<file path="src/rtl/mesi_pkg.sv">
// rtl/mesi_pkg.sv - shared encodings for the MESI snooping bus and its arbiter
package mesi_pkg;

    localparam logic [1:0] BUS_NONE    = 2'b00;
    localparam logic [1:0] BUS_RD_MISS = 2'b01;
    localparam logic [1:0] BUS_WR_MISS = 2'b10;
    localparam logic [1:0] BUS_INV     = 2'b11;

    localparam logic [1:0] MEM_NONE      = 2'b00;
    localparam logic [1:0] MEM_READ      = 2'b01;
    localparam logic [1:0] MEM_WRITEBACK = 2'b10;

    typedef enum logic [2:0] {
        ST_IDLE  = 3'd0,
        ST_BCAST = 3'd1,
        ST_SNOOP = 3'd2,
        ST_WB    = 3'd3,
        ST_MEM   = 3'd4,
        ST_DONE  = 3'd5
    } arb_state_t;

    typedef enum logic [1:0] {
        MESI_I = 2'b00,
        MESI_S = 2'b01,
        MESI_E = 2'b10,
        MESI_M = 2'b11
    } mesi_state_t;

endpackage

</file>
<file path="src/rtl/rr_picker.sv">
// rtl/rr_picker.sv - combinational round-robin pick starting just after the last winner
module rr_picker #(
    parameter int N_REQ = 3
) (
    input  logic [N_REQ-1:0] eligible,
    input  logic [2:0]       last,
    output logic             found,
    output logic [2:0]       winner
);

    int               idx;
    logic [N_REQ-1:0] cand;

    // Walk the circular order backwards so the first-in-order hit is written last.
    always_comb begin
        found  = 1'b0;
        winner = 3'd0;
        idx    = 0;
        cand   = '0;
        for (int k = N_REQ; k >= 1; k--) begin
            idx  = (int'(last) + k) % N_REQ;
            cand = eligible >> idx;
            if (cand[0]) begin
                found  = 1'b1;
                winner = idx[2:0];
            end
        end
    end

endmodule

</file>
<file path="src/rtl/mesi_bus_arbiter.sv">
// rtl/mesi_bus_arbiter.sv - snooping bus sequencer: arbitrate, broadcast, snoop, write back, fetch
module mesi_bus_arbiter
    import mesi_pkg::*;
#(
    parameter int N_REQ = 3
) (
    input  logic               clock,
    input  logic               resetn,
    input  logic [N_REQ-1:0]   req,
    input  logic [2*N_REQ-1:0] req_op,
    output logic [N_REQ-1:0]   gnt,
    output logic [N_REQ-1:0]   done,
    output logic               shared,
    output logic [1:0]         bus_op,
    output logic [2:0]         bus_src,
    input  logic [N_REQ-1:0]   snoop_hit,
    input  logic [N_REQ-1:0]   snoop_dirty,
    output logic [1:0]         mem_cmd,
    input  logic               mem_ack,
    output logic [2:0]         arb_state
);

    arb_state_t       state;
    logic [2:0]       winner;
    logic [1:0]       op;
    logic [2:0]       last;
    logic             hit_any;
    logic             dirty_any;

    logic [N_REQ-1:0] eligible;
    logic             found;
    logic [2:0]       pick;
    logic [1:0]       pick_op;
    logic [N_REQ-1:0] win_onehot;
    logic [N_REQ-1:0] hit_m;
    logic [N_REQ-1:0] dirty_m;

    always_comb begin
        eligible = '0;
        for (int i = 0; i < N_REQ; i++) begin
            eligible[i] = req[i] && (req_op[2*i +: 2] != BUS_NONE);
        end
    end

    rr_picker #(.N_REQ(N_REQ)) u_picker (
        .eligible (eligible),
        .last     (last),
        .found    (found),
        .winner   (pick)
    );

    assign pick_op    = 2'(req_op >> {pick, 1'b0});
    assign win_onehot = N_REQ'(1) << winner;
    // A requester never snoops its own miss.
    assign hit_m      = snoop_hit & ~win_onehot;
    assign dirty_m    = snoop_dirty & ~win_onehot;

    always_ff @(posedge clock or negedge resetn) begin
        if (!resetn) begin
            state     <= ST_IDLE;
            winner    <= 3'd0;
            op        <= BUS_NONE;
            last      <= 3'(N_REQ - 1);
            hit_any   <= 1'b0;
            dirty_any <= 1'b0;
        end else begin
            case (state)
                ST_IDLE: begin
                    if (found) begin
                        winner <= pick;
                        op     <= pick_op;
                        state  <= ST_BCAST;
                    end
                end
                ST_BCAST: state <= ST_SNOOP;
                ST_SNOOP: begin
                    hit_any   <= |hit_m;
                    dirty_any <= |dirty_m;
                    if (op == BUS_INV)  state <= ST_DONE;
                    else if (|dirty_m)  state <= ST_WB;
                    else                state <= ST_MEM;
                end
                ST_WB: begin
                    if (mem_ack) state <= (op == BUS_INV) ? ST_DONE : ST_MEM;
                end
                ST_MEM: begin
                    if (mem_ack) state <= ST_DONE;
                end
                ST_DONE: begin
                    last  <= winner;
                    state <= ST_IDLE;
                end
                default: state <= ST_IDLE;
            endcase
        end
    end

    assign gnt       = (state != ST_IDLE) ? win_onehot : '0;
    assign done      = (state == ST_DONE) ? win_onehot : '0;
    assign shared    = (state == ST_DONE) && (op == BUS_RD_MISS) && hit_any;
    assign bus_op    = (state == ST_BCAST) ? op : BUS_NONE;
    assign bus_src   = (state != ST_IDLE) ? winner : 3'd0;
    assign mem_cmd   = (state == ST_WB && dirty_any) ? MEM_WRITEBACK :
                       (state == ST_MEM)             ? MEM_READ      : MEM_NONE;
    assign arb_state = state;

endmodule

</file>
<file path="config.mk">
export PLATFORM = ihp-sg13g2
export DESIGN_NAME = mesi_bus_arbiter
export DESIGN_NICKNAME = d
export VERILOG_FILES = /design/src/rtl/mesi_pkg.sv /design/src/rtl/rr_picker.sv /design/src/rtl/mesi_bus_arbiter.sv
export SDC_FILE = /design/constraint.sdc
export NUM_CORES = 1
export LEC_CHECK = 0
export BUFFER_PORTS_ARGS = -buffer_cell sg13g2_buf_4
export CORE_AREA = 25 25 88 91
export CTS_CLUSTER_DIAMETER = 150
export DETAILED_ROUTE_END_ITERATION = 6
export DIE_AREA = 0 0 113 116
export PLACE_DENSITY = 0.6
export SYNTH_ARGS = -nofsm -noshare
export SYNTH_HDL_FRONTEND = slang
export SYNTH_SLANG_ARGS = --single-unit
</file>
<file path="constraint.sdc">
create_clock -name clock -period 2.4 [get_ports clock]
set_clock_uncertainty 0.15 [all_clocks]
set_input_delay 0.12 -clock clock [delete_from_list [all_inputs] [get_ports clock]]
set_output_delay 0.12 -clock clock [all_outputs]
set_load 0.005 [all_outputs]
</file>
==> run metrics, run 1 <==
outcome finished clean; # Taps 0; Clock power frac 7.2%; min-delay src req_op[4]; DRT antenna net count 0; Slowest cell on crit path dfrbpq_1; Worst-Skew Late Latency roughly 0.17 ns; Mapped Nets 117; # rows 17; type of the tightest min-delay check input port to register; largest family of logic cells by synthesized area simple AND/OR/NAND/NOR gates; Synth area leaders dfrbpq_1, mux2_1, o21ai_1; R2R Setup Slk 1.18 ns; gr usage total 3.82%; reg2reg start arb_state[2]$_DFFE_PN0P_; first-pass GRT wire length 5460 µm; Max Slew Vio Count 0; cells after synthesis 99; max-fanout violation count 0; Unique masters post-synth 23; xor/xnor share of the synthesized area 0%; VDD IR max 0.00342 V; Bufs and invs on worst path 1; #FFs+latches synth 11; worst r2r path cells 5; Layout Cell Area excl Fill about 0.0019 mm²; Fill cells 254; final WL 3500 µm; initial DRC count 25; type of origin of the critical path register; Yosys top cell area share 38.6%; Yosys warning count 1; dpl cells about 130; Setup CP Type register to primary output; Post-Syn Area 0.00140 mm²; final non-filler cell total 137; Final Util between 40 and 50%; RSZ-0062 raised after global routing false; Compound-Gate Fraction of Synth Area roughly 18%; CP top delay family simple AND/OR/NAND/NOR gates; NetSw between 0.2 and 0.3 mW; post_cts resized 0; post-synthesis mux area share 9.09%; Placeable Area roughly 0.0040 mm²; I/O Buffers 33; Internal 0.614 mW; hold worst-path end op[0]$_DFFE_PN0P_; total number of vias 764; Flop pwr share 47.5%; Layout Area Growth over Synthesis 37.1%; maxcap violations 0; setup violators final 0; setup TNS 0 ns; power per cell area ~470 mW/mm²; nets 156; Peak Freq around 700 MHz; Seq/Total Area, Yosys 38.6%; RePlAce Congestion between 0.5 and 0.6; Die H 116 µm; number of global-route vias before repair 783; syn avg cell area 14.1 µm²; simple-gate portion of the synthesized area 27.9%; final period utilization 59.8%; die area 0.0131 mm²; power share of the combinational group 45.2%; Period minus WS final 1.43 ns; clock tree buffer depth 2; grt total ovfl 0; LEAKAGE 142 nW; slowest stage delay, CP about 0.28 ns; antenna cells 0; Slew @ Worst Pin 0.231 ns; CTS Sinks 11; largest net degree at the start of global routing 9; dpl cell area 0.00187 mm²; CP required approximately 2.1 ns; CTS tree done; fraction of layout cells with a size suffix above 1 29.2%; CTS Buf Count 3; Final Hold Fails 0; WHS Path Cells 3; synth cell count leaders dfrbpq_1, o21ai_1, a21oi_1; clock transition at the registers of the reported paths 0.07 ns; Die X 113 µm; root buf cell buf_2; H-tree Lvls 1; worst reg2reg path endpoint op[1]$_DFFE_PN0P_; vias per inst 5.58; Total Power 0.895 mW; CP endpoint kind primary output; critical path fanouts, max 8; worst endpoint data arrival time ~1.2 ns; switching share of power 31.4%; Cell Chain, Critical Path nor2b_1 -> nand2_1 -> nor3_1 -> buf_4; Main synth FF type dfrbpq_1; first-pass detailed-route iteration total 4; Rel. slew slack 90.8%; Avg WL per Cell approximately 26 µm; initial antenna violation count 0; cell taking the most area after synthesis dfrbpq_1; IO Count 35; Detail Placement HPWL 3030 µm; detailed-route DRC error count 0; Initial Util a little over a third
## cell usage in the layout, fill, tap and decap left out
cell type      Yosys  routed
buf_4              1      33
o21ai_1           11      11
dfrbpq_1          11      11
inv_1              9      10
a21oi_1           10      10
nor2_1             7       7
nand2_1            7       7
mux2_1             7       7
nor2b_1            5       5
nor3_1             5       5
and3_1             4       4
nand2b_1           4       4
a22oi_1            4       4
buf_1              2       4
or2_1              3       3
buf_2              1       3
nor3_2             2       2
and2_1             1       1
nand3_1            1       1
nor4_2             1       1
a21o_1             1       1
or2_2              1       1
tielo              1       1
dlygate4sd3_1      0       1
## metal layers
layer | vias up | track usage (%) | wire (µm)
Metal1 | 423 | - | -
Metal2 | 327 | 9.56 | 1960
Metal3 | 14 | 6.05 | 1480
Metal4 | 0 | 0 | 61
Metal5 | - | 0 | 0
## stage by stage
stage | worst slack, ns | hold slack [ns]
after global placement | 1.16 | 0.158
after floorplan | 1.34 | 0.0670
final | 0.966 | 0.0125
after detailed placement | 1.16 | 0.160
after global routing | 0.769 | 0.0130
after CTS | 0.944 | 0.00628
## cells by family after synthesis
group | after synthesis
buffers and inverters | 13
AND/OR/NAND/NOR | 41
flip-flops | 11
AO/OA/AOI/OAI | 26
other | 1
multiplexers | 7
## power by group through the flow
| stage | combinational, mW | sequential (mW) | clock, mW |
|---|---|---|---|
| 2_1_floorplan | 0.247 | 0.406 | 0 |
| 3_3_place_gp | 0.406 | 0.431 | 0 |
| 3_5_place_dp | 0.409 | 0.432 | 0 |
| 4_1_cts | 0.412 | 0.427 | 0.0668 |
| 5_1_grt | 0.453 | 0.438 | 0.0733 |
| 6_report | 0.405 | 0.425 | 0.0648 |
## final cells by class
| type | instances | area (µm²) | share of cell area [%] |
|---|---|---|---|
| multi-input cells | 74 | 764 | 39.9 |
| repair buffers | 38 | 524 | 27.4 |
| clock buffers | 3 | 27.2 | 1.42 |
| tie cells | 1 | 7.26 | 0.379 |
| flip-flops and latches | 11 | 539 | 28.1 |
| clock inverters | 1 | 5.44 | 0.284 |
| inverters | 9 | 49.0 | 2.56 |
## repair_timing
action	4_1_cts	5_1_grt
setup endpoints to repair	0	0
hold buffers	1	0
endpoints found under the hold margin	3	0
setup buffers	0	0
## tightest hold or removal path, stage by stage
cell and delay (ns):
buf_4 0.06, a22oi_1 0.07, o21ai_1 0.05
## how the worst max path moves through the flow
stage | from | to | slack (ns) | cells past startpoint
after detailed placement | arb_state[2]$_DFFE_PN0P_ | shared | 1.16 | 4
after floorplan | arb_state[2]$_DFFE_PN0P_ | op[0]$_DFFE_PN0P_ | 1.34 | 5
final | arb_state[2]$_DFFE_PN0P_ | shared | 0.97 | 4
after global routing | arb_state[2]$_DFFE_PN0P_ | shared | 0.77 | 4
after CTS | arb_state[2]$_DFFE_PN0P_ | shared | 0.94 | 4
after global placement | arb_state[2]$_DFFE_PN0P_ | shared | 1.16 | 4
## state kept, by name, indices dropped and copies added, names as in the netlist
register / flops
arb_state: 3
last: 2
op: 2
winner: 2
dirty_any: 1
hit_any: 1
Note: power is estimated with default switching activity, not from simulation.
==> run 2: changes to the inputs <==
clock period = 1.5 ns   (was 2.4 ns; I/O delays follow)
==> run metrics, run 2 (synthesis results as in run 1) <==
outcome finished clean; Max Slew Vio Count 0; first-pass detailed-route iteration total 4; Final Hold Fails 0; vias per inst 5.54; power per cell area 725 mW/mm²; type of the tightest min-delay check input port to register; worst endpoint data arrival time 1.26 ns; LEAKAGE 138 nW; Post-CTS Setup Inserts 0; type of origin of the critical path input port; final non-filler cell total 140; R2R Setup Slk 0.28 ns; power share of the combinational group 45.2%; worst r2r path cells 5; antenna cells 0; initial antenna violation count 0; critical path fanouts, max 4; Slew @ Worst Pin 0.229 ns; most common cell after layout, fill and taps aside buf_4; Metal4 WL roughly 42 µm; die area about 0.013 mm²; Rel. slew slack 90.9%; detailed-route DRC error count 0; final worst setup slack between 0.1 and 0.15 ns; IO Count 35; CTS Buf Count 3; final period utilization between 90% and 100%; Worst-Skew Late Latency 0.16 ns; setup violators final 0; Flop pwr share around 48%; NetSw ~0.44 mW; VDD IR max 0.00696 V; commonest cells after routing, fill and taps aside buf_4, o21ai_1, dfrbpq_1; setup TNS 0 ns; Clock power frac 7.1%; Placement Setup Slack 0.274 ns; nets 159; # rows 17; RePlAce Congestion roughly 0.52; clock transition at the registers of the reported paths 0.06 ns; clock tree buffer depth 2; CTS tree done; first-pass GRT wire length 5440 µm; maxcap violations 0; number of global-route vias before repair 830; I/O Buffers 33; Period minus WS final 1.37 ns; largest net degree at the start of global routing 9; switching share of power 30.8%; max FFs per register 3; Internal between 0.9 and 1 mW; gr usage total under 10%; WL Metal2 about 1800 µm; dpl cells 132; total number of vias around 780; Die X 113 µm; Metal3 WL 1470 µm; Critical Path Source req_op[5]; H-tree Lvls 1; CP required 1.39 ns; # Taps 0; Detail Placement HPWL 2870 µm; final WL 3360 µm; reg2reg start arb_state[2]$_DFFE_PN0P_; Setup CP Type input port to register; max-fanout violation count 0; DRT antenna net count 0; initial DRC count 24; Avg WL per Cell 24.0 µm; Placeable Area 0.00401 mm²; Initial Util 34.8%; CTS Sinks 11; Die H 116 µm; grt total ovfl 0; Worst setup endpoint op[0]$_DFFE_PN0P_; Layout Area Growth over Synthesis 40.9%; fraction of layout cells with a size suffix above 1 29.3%; Peak Freq around 730 MHz; CP endpoint kind register; root buf cell buf_2; worst reg2reg path endpoint op[0]$_DFFE_PN0P_; RSZ-0062 raised after global routing false
## run 2: how the worst min path moves through the flow
stage	cells past startpoint	start	end
after floorplan	0	resetn	arb_state[0]$_DFFE_PN0P_
after global routing	4	req_op[3]	op[1]$_DFFE_PN0P_
after detailed placement	1	resetn	hit_any$_DFFE_PN0P_
after global placement	1	resetn	hit_any$_DFFE_PN0P_
after CTS	4	req_op[3]	op[1]$_DFFE_PN0P_
final	4	req_op[3]	op[1]$_DFFE_PN0P_
## run 2: power by group through the flow
stage | Combinational, mW | Clock (mW) | Sequential, mW
after global placement | 0.650 | 0 | 0.687
after global routing | 0.723 | 0.120 | 0.704
after CTS | 0.655 | 0.107 | 0.683
after detailed placement | 0.644 | 0 | 0.691
after floorplan | 0.395 | 0 | 0.649
final | 0.646 | 0.102 | 0.680
## run 2: layout make-up
| class | instances | area (µm²) |
|---|---|---|
| clock buffers | 3 | 27.2 |
| clock inverters | 1 | 5.44 |
| fillers | 254 | 2040 |
| inverters | 9 | 49.0 |
| multi-input cells | 74 | 767 |
| flip-flops and latches | 11 | 539 |
| tie cells | 1 | 7.26 |
| repair buffers | 41 | 573 |
## run 2: routing by layer
metal   GRT usage, %  part of all wire, %  up-vias
Metal2          9.00                   55      330
Metal3          6.27                   44       14
Metal1             -                    -      431
Metal4             0                  1.3        0
Metal5             0                    0        -
## run 2: what timing repair did
action,CTS,global route
setup endpoints to repair,0,2
resized for setup,0,1
endpoints found under the hold margin,6,0
hold buffers,4,0
## run 2: per-stage QoR
stage | power (mW) | cell area [µm²] | hold slack [ns] | util, %
2_1_floorplan | 1.04 | 1400 | 0.0220 | -
3_3_place_gp | 1.34 | 1870 | 0.114 | 46.6
3_5_place_dp | 1.33 | 1870 | 0.113 | 46.6
4_1_cts | 1.44 | 1970 | 0.00895 | 49.0
5_1_grt | 1.55 | 1970 | 0.0175 | 49.1
6_report | 1.43 | 1970 | 0.00957 | 49.1
## run 2: worst max-delay path, cell delays in order
cell	delay (ns)
dlygate4sd3_1	0.36
buf_4	0.08
o21ai_1	0.19
a21oi_1	0.12
nor3_2	0.16
mux2_1	0.20
o21ai_1	0.08
==> run 3: changes to the inputs <==
--- a/config.mk
+++ b/config.mk
@@ -7,2 +7,3 @@
 export LEC_CHECK = 0
+export ABC_AREA = 1
 export BUFFER_PORTS_ARGS = -buffer_cell sg13g2_buf_4
@@ -12,3 +13,4 @@
 export DIE_AREA = 0 0 113 116
-export PLACE_DENSITY = 0.6
+export PLACE_DENSITY = 0.64
+export RECOVER_POWER = 50
 export SYNTH_ARGS = -nofsm -noshare
--- a/constraint.sdc
+++ b/constraint.sdc
@@ -4,2 +4,2 @@
 set_output_delay 0.075 -clock clock [all_outputs]
-set_load 0.005 [all_outputs]
+set_load 0.05 [all_outputs]
==> run metrics, run 3 <==
RSZ-0062 raised after global routing false; final period utilization 92.6%; NetSw ~0.85 mW; reg2reg start last[1]$_DFFE_PN1P_; hold_ws 0.0123 ns; critical path fanouts, max 4; # Taps 0; cells after synthesis 131; first-pass GRT wire length ~6300 µm; Layout Area Growth over Synthesis 36.3%; detailed-route DRC error count 0; Rel. slew slack between 90% and 100%; Die X roughly 110 µm; final WL between 3000 and 4000 µm; number of global-route vias before repair 965; Die H 116 µm; type of the tightest min-delay check input port to register; # rows 17; cell taking the most area after synthesis dfrbpq_1; Seq/Total Area, Yosys 35.2%; antenna cells 0; fraction of layout cells with a size suffix above 1 a little over a quarter; #FFs+latches synth 11; Post-CTS Setup Inserts 0; maxcap violations 0; Initial Util 38.2%; most common cell after layout, fill and taps aside buf_4; Internal 0.985 mW; syn avg cell area 11.7 µm²; Slew @ Worst Pin between 0.2 and 0.25 ns; Mapped Nets 149; power share of the combinational group roughly 57%; Synth area leaders dfrbpq_1, o21ai_1, nand2_1; clock transition at the registers of the reported paths roughly 0.060 ns; synth cell count leaders inv_1, nand2_1, nor2_1, o21ai_1, dfrbpq_1; Peak Freq 720 MHz; min-delay src req_op[2]; CTS Buf Count 3; clock tree buffer depth 2; VDD IR max 0.00675 V; first-pass detailed-route iteration total 4; grt total ovfl 0; gr usage total 4.33%; CTS tree done; Period minus WS final between 1 and 1.5 ns; nets 192; final non-filler cell total 173; switching share of power 46.4%; CTS Sinks 11; DRT antenna net count 0; dpl cells ~170; CP endpoint kind register; Max Slew Vio Count 0; type of origin of the critical path input port; power per cell area 881 mW/mm²; LEAKAGE 132 nW; die area ~0.013 mm²; Avg WL per Cell 23.0 µm; outcome finished clean; Yosys top cell area share 35.2%; initial antenna violation count 0; Unique masters post-synth 22; max FFs per register 3; setup violators final 0; Detail Placement HPWL around 3400 µm; Flop pwr share 37.3%; Critical Path Source req_op[5]; Main synth FF type dfrbpq_1; vias per inst 5.62; Worst-Skew Late Latency ~0.17 ns; worst endpoint data arrival time 1.29 ns; max-fanout violation count 0; RePlAce Congestion roughly 0.53; Placeable Area 0.00401 mm²; CP required 1.40 ns; I/O Buffers 33; Setup CP Type input port to register; Clock power frac 5.7%; H-tree Lvls 1; initial DRC count 46; Final Hold Fails 0; IO Count 35; commonest cells after routing, fill and taps aside buf_4, inv_1, nand2_1; root buf cell buf_2; Post-Syn Area 0.00153 mm²; Yosys warning count 1; total number of vias 972; largest net degree at the start of global routing 9
-- run 3: cell count changes after synthesis, moves of 7 or more --
| cell | before | now |
|---|---|---|
| nor2_1 | 7 | 17 |
| inv_1 | 9 | 19 |
| mux2_1 | 7 | 0 |
| nand2_1 | 7 | 19 |
-- run 3: kinds of logic after synthesis --
family,after synthesis,synth area share (%)
AO/OA/AOI/OAI,25,15.5
other,1,0.474
AND/OR/NAND/NOR,67,37.2
buffers and inverters,26,10.7
XOR/XNOR,1,0.948
flip-flops,11,35.2
-- run 3: power groups by stage --
stage               clock, mW  combinational, mW  sequential, mW
floorplan                   0              0.712           0.716
global placement            0               1.06           0.691
detailed placement          0               1.07           0.699
CTS                     0.109               1.09           0.689
global route            0.122               1.16           0.699
finish                  0.105               1.05           0.687
-- run 3: timing repair --
| item | 4_1_cts | 5_1_grt |
|---|---|---|
| gates resized for setup | 0 | 1 |
| endpoints found under the setup margin | 0 | 4 |
| hold buffers | 4 | 0 |
| endpoints found under the hold margin | 9 | 0 |
-- run 3: final timing paths --
kind	cells after the start	slack, ns	end
worst min-delay path	5	0.01	op[0]$_DFFE_PN0P_
worst min register to register	2	0.17	dirty_any$_DFFE_PN0P_
worst max-delay path	11	0.11	arb_state[1]$_DFFE_PN0P_
min in group asynchronous	2	0.45	dirty_any$_DFFE_PN0P_
max in group asynchronous	3	0.54	op[1]$_DFFE_PN0P_
worst max register to register	9	0.20	op[0]$_DFFE_PN0P_
-- run 3: per-stage QoR --
| step | total power [mW] | setup slack [ns] | cell area, µm² | util [%] | TNS [ns] |
|---|---|---|---|---|---|
| after floorplan | 1.43 | -0.0142 | 1540 | - | -0.0142 |
| after detailed placement | 1.77 | 0.217 | 2020 | 50.4 | 0 |
| after global placement | 1.75 | 0.251 | 2020 | 50.4 | 0 |
| after global routing | 1.98 | 0.0315 | 2090 | 52.0 | 0 |
| after CTS | 1.89 | 0.0574 | 2120 | 52.8 | 0 |
| final | 1.84 | 0.110 | 2090 | 52.0 | 0 |
-- run 3: area by class of cell --
class	count	area, µm²
clock buffers	3	27.2
clock inverters	1	5.44
fillers	253	1920
inverters	23	131
multi-input cells	93	840
flip-flops and latches	11	539
tie cells	1	7.26
repair buffers	41	537
-- run 3: worst max-delay path, cell delays in order --
cell and delay [ns]:
dlygate4sd3_1 0.36, buf_4 0.08, nor2_1 0.09, nor2b_2 0.07, nand2_1 0.06, nand3_1 0.09, nor2_1 0.09, nand2_2 0.07
o21ai_1 0.17, nand2_2 0.08, nand3b_1 0.05
-- run 3: routing by layer --
metal   vias to the layer above  track usage [%]  wire length, µm
Metal1                      507                -                -
Metal2                      446             11.0             2150
Metal3                       19             6.69             1750
Metal4                        0                0               73
Metal5                        -                0                0
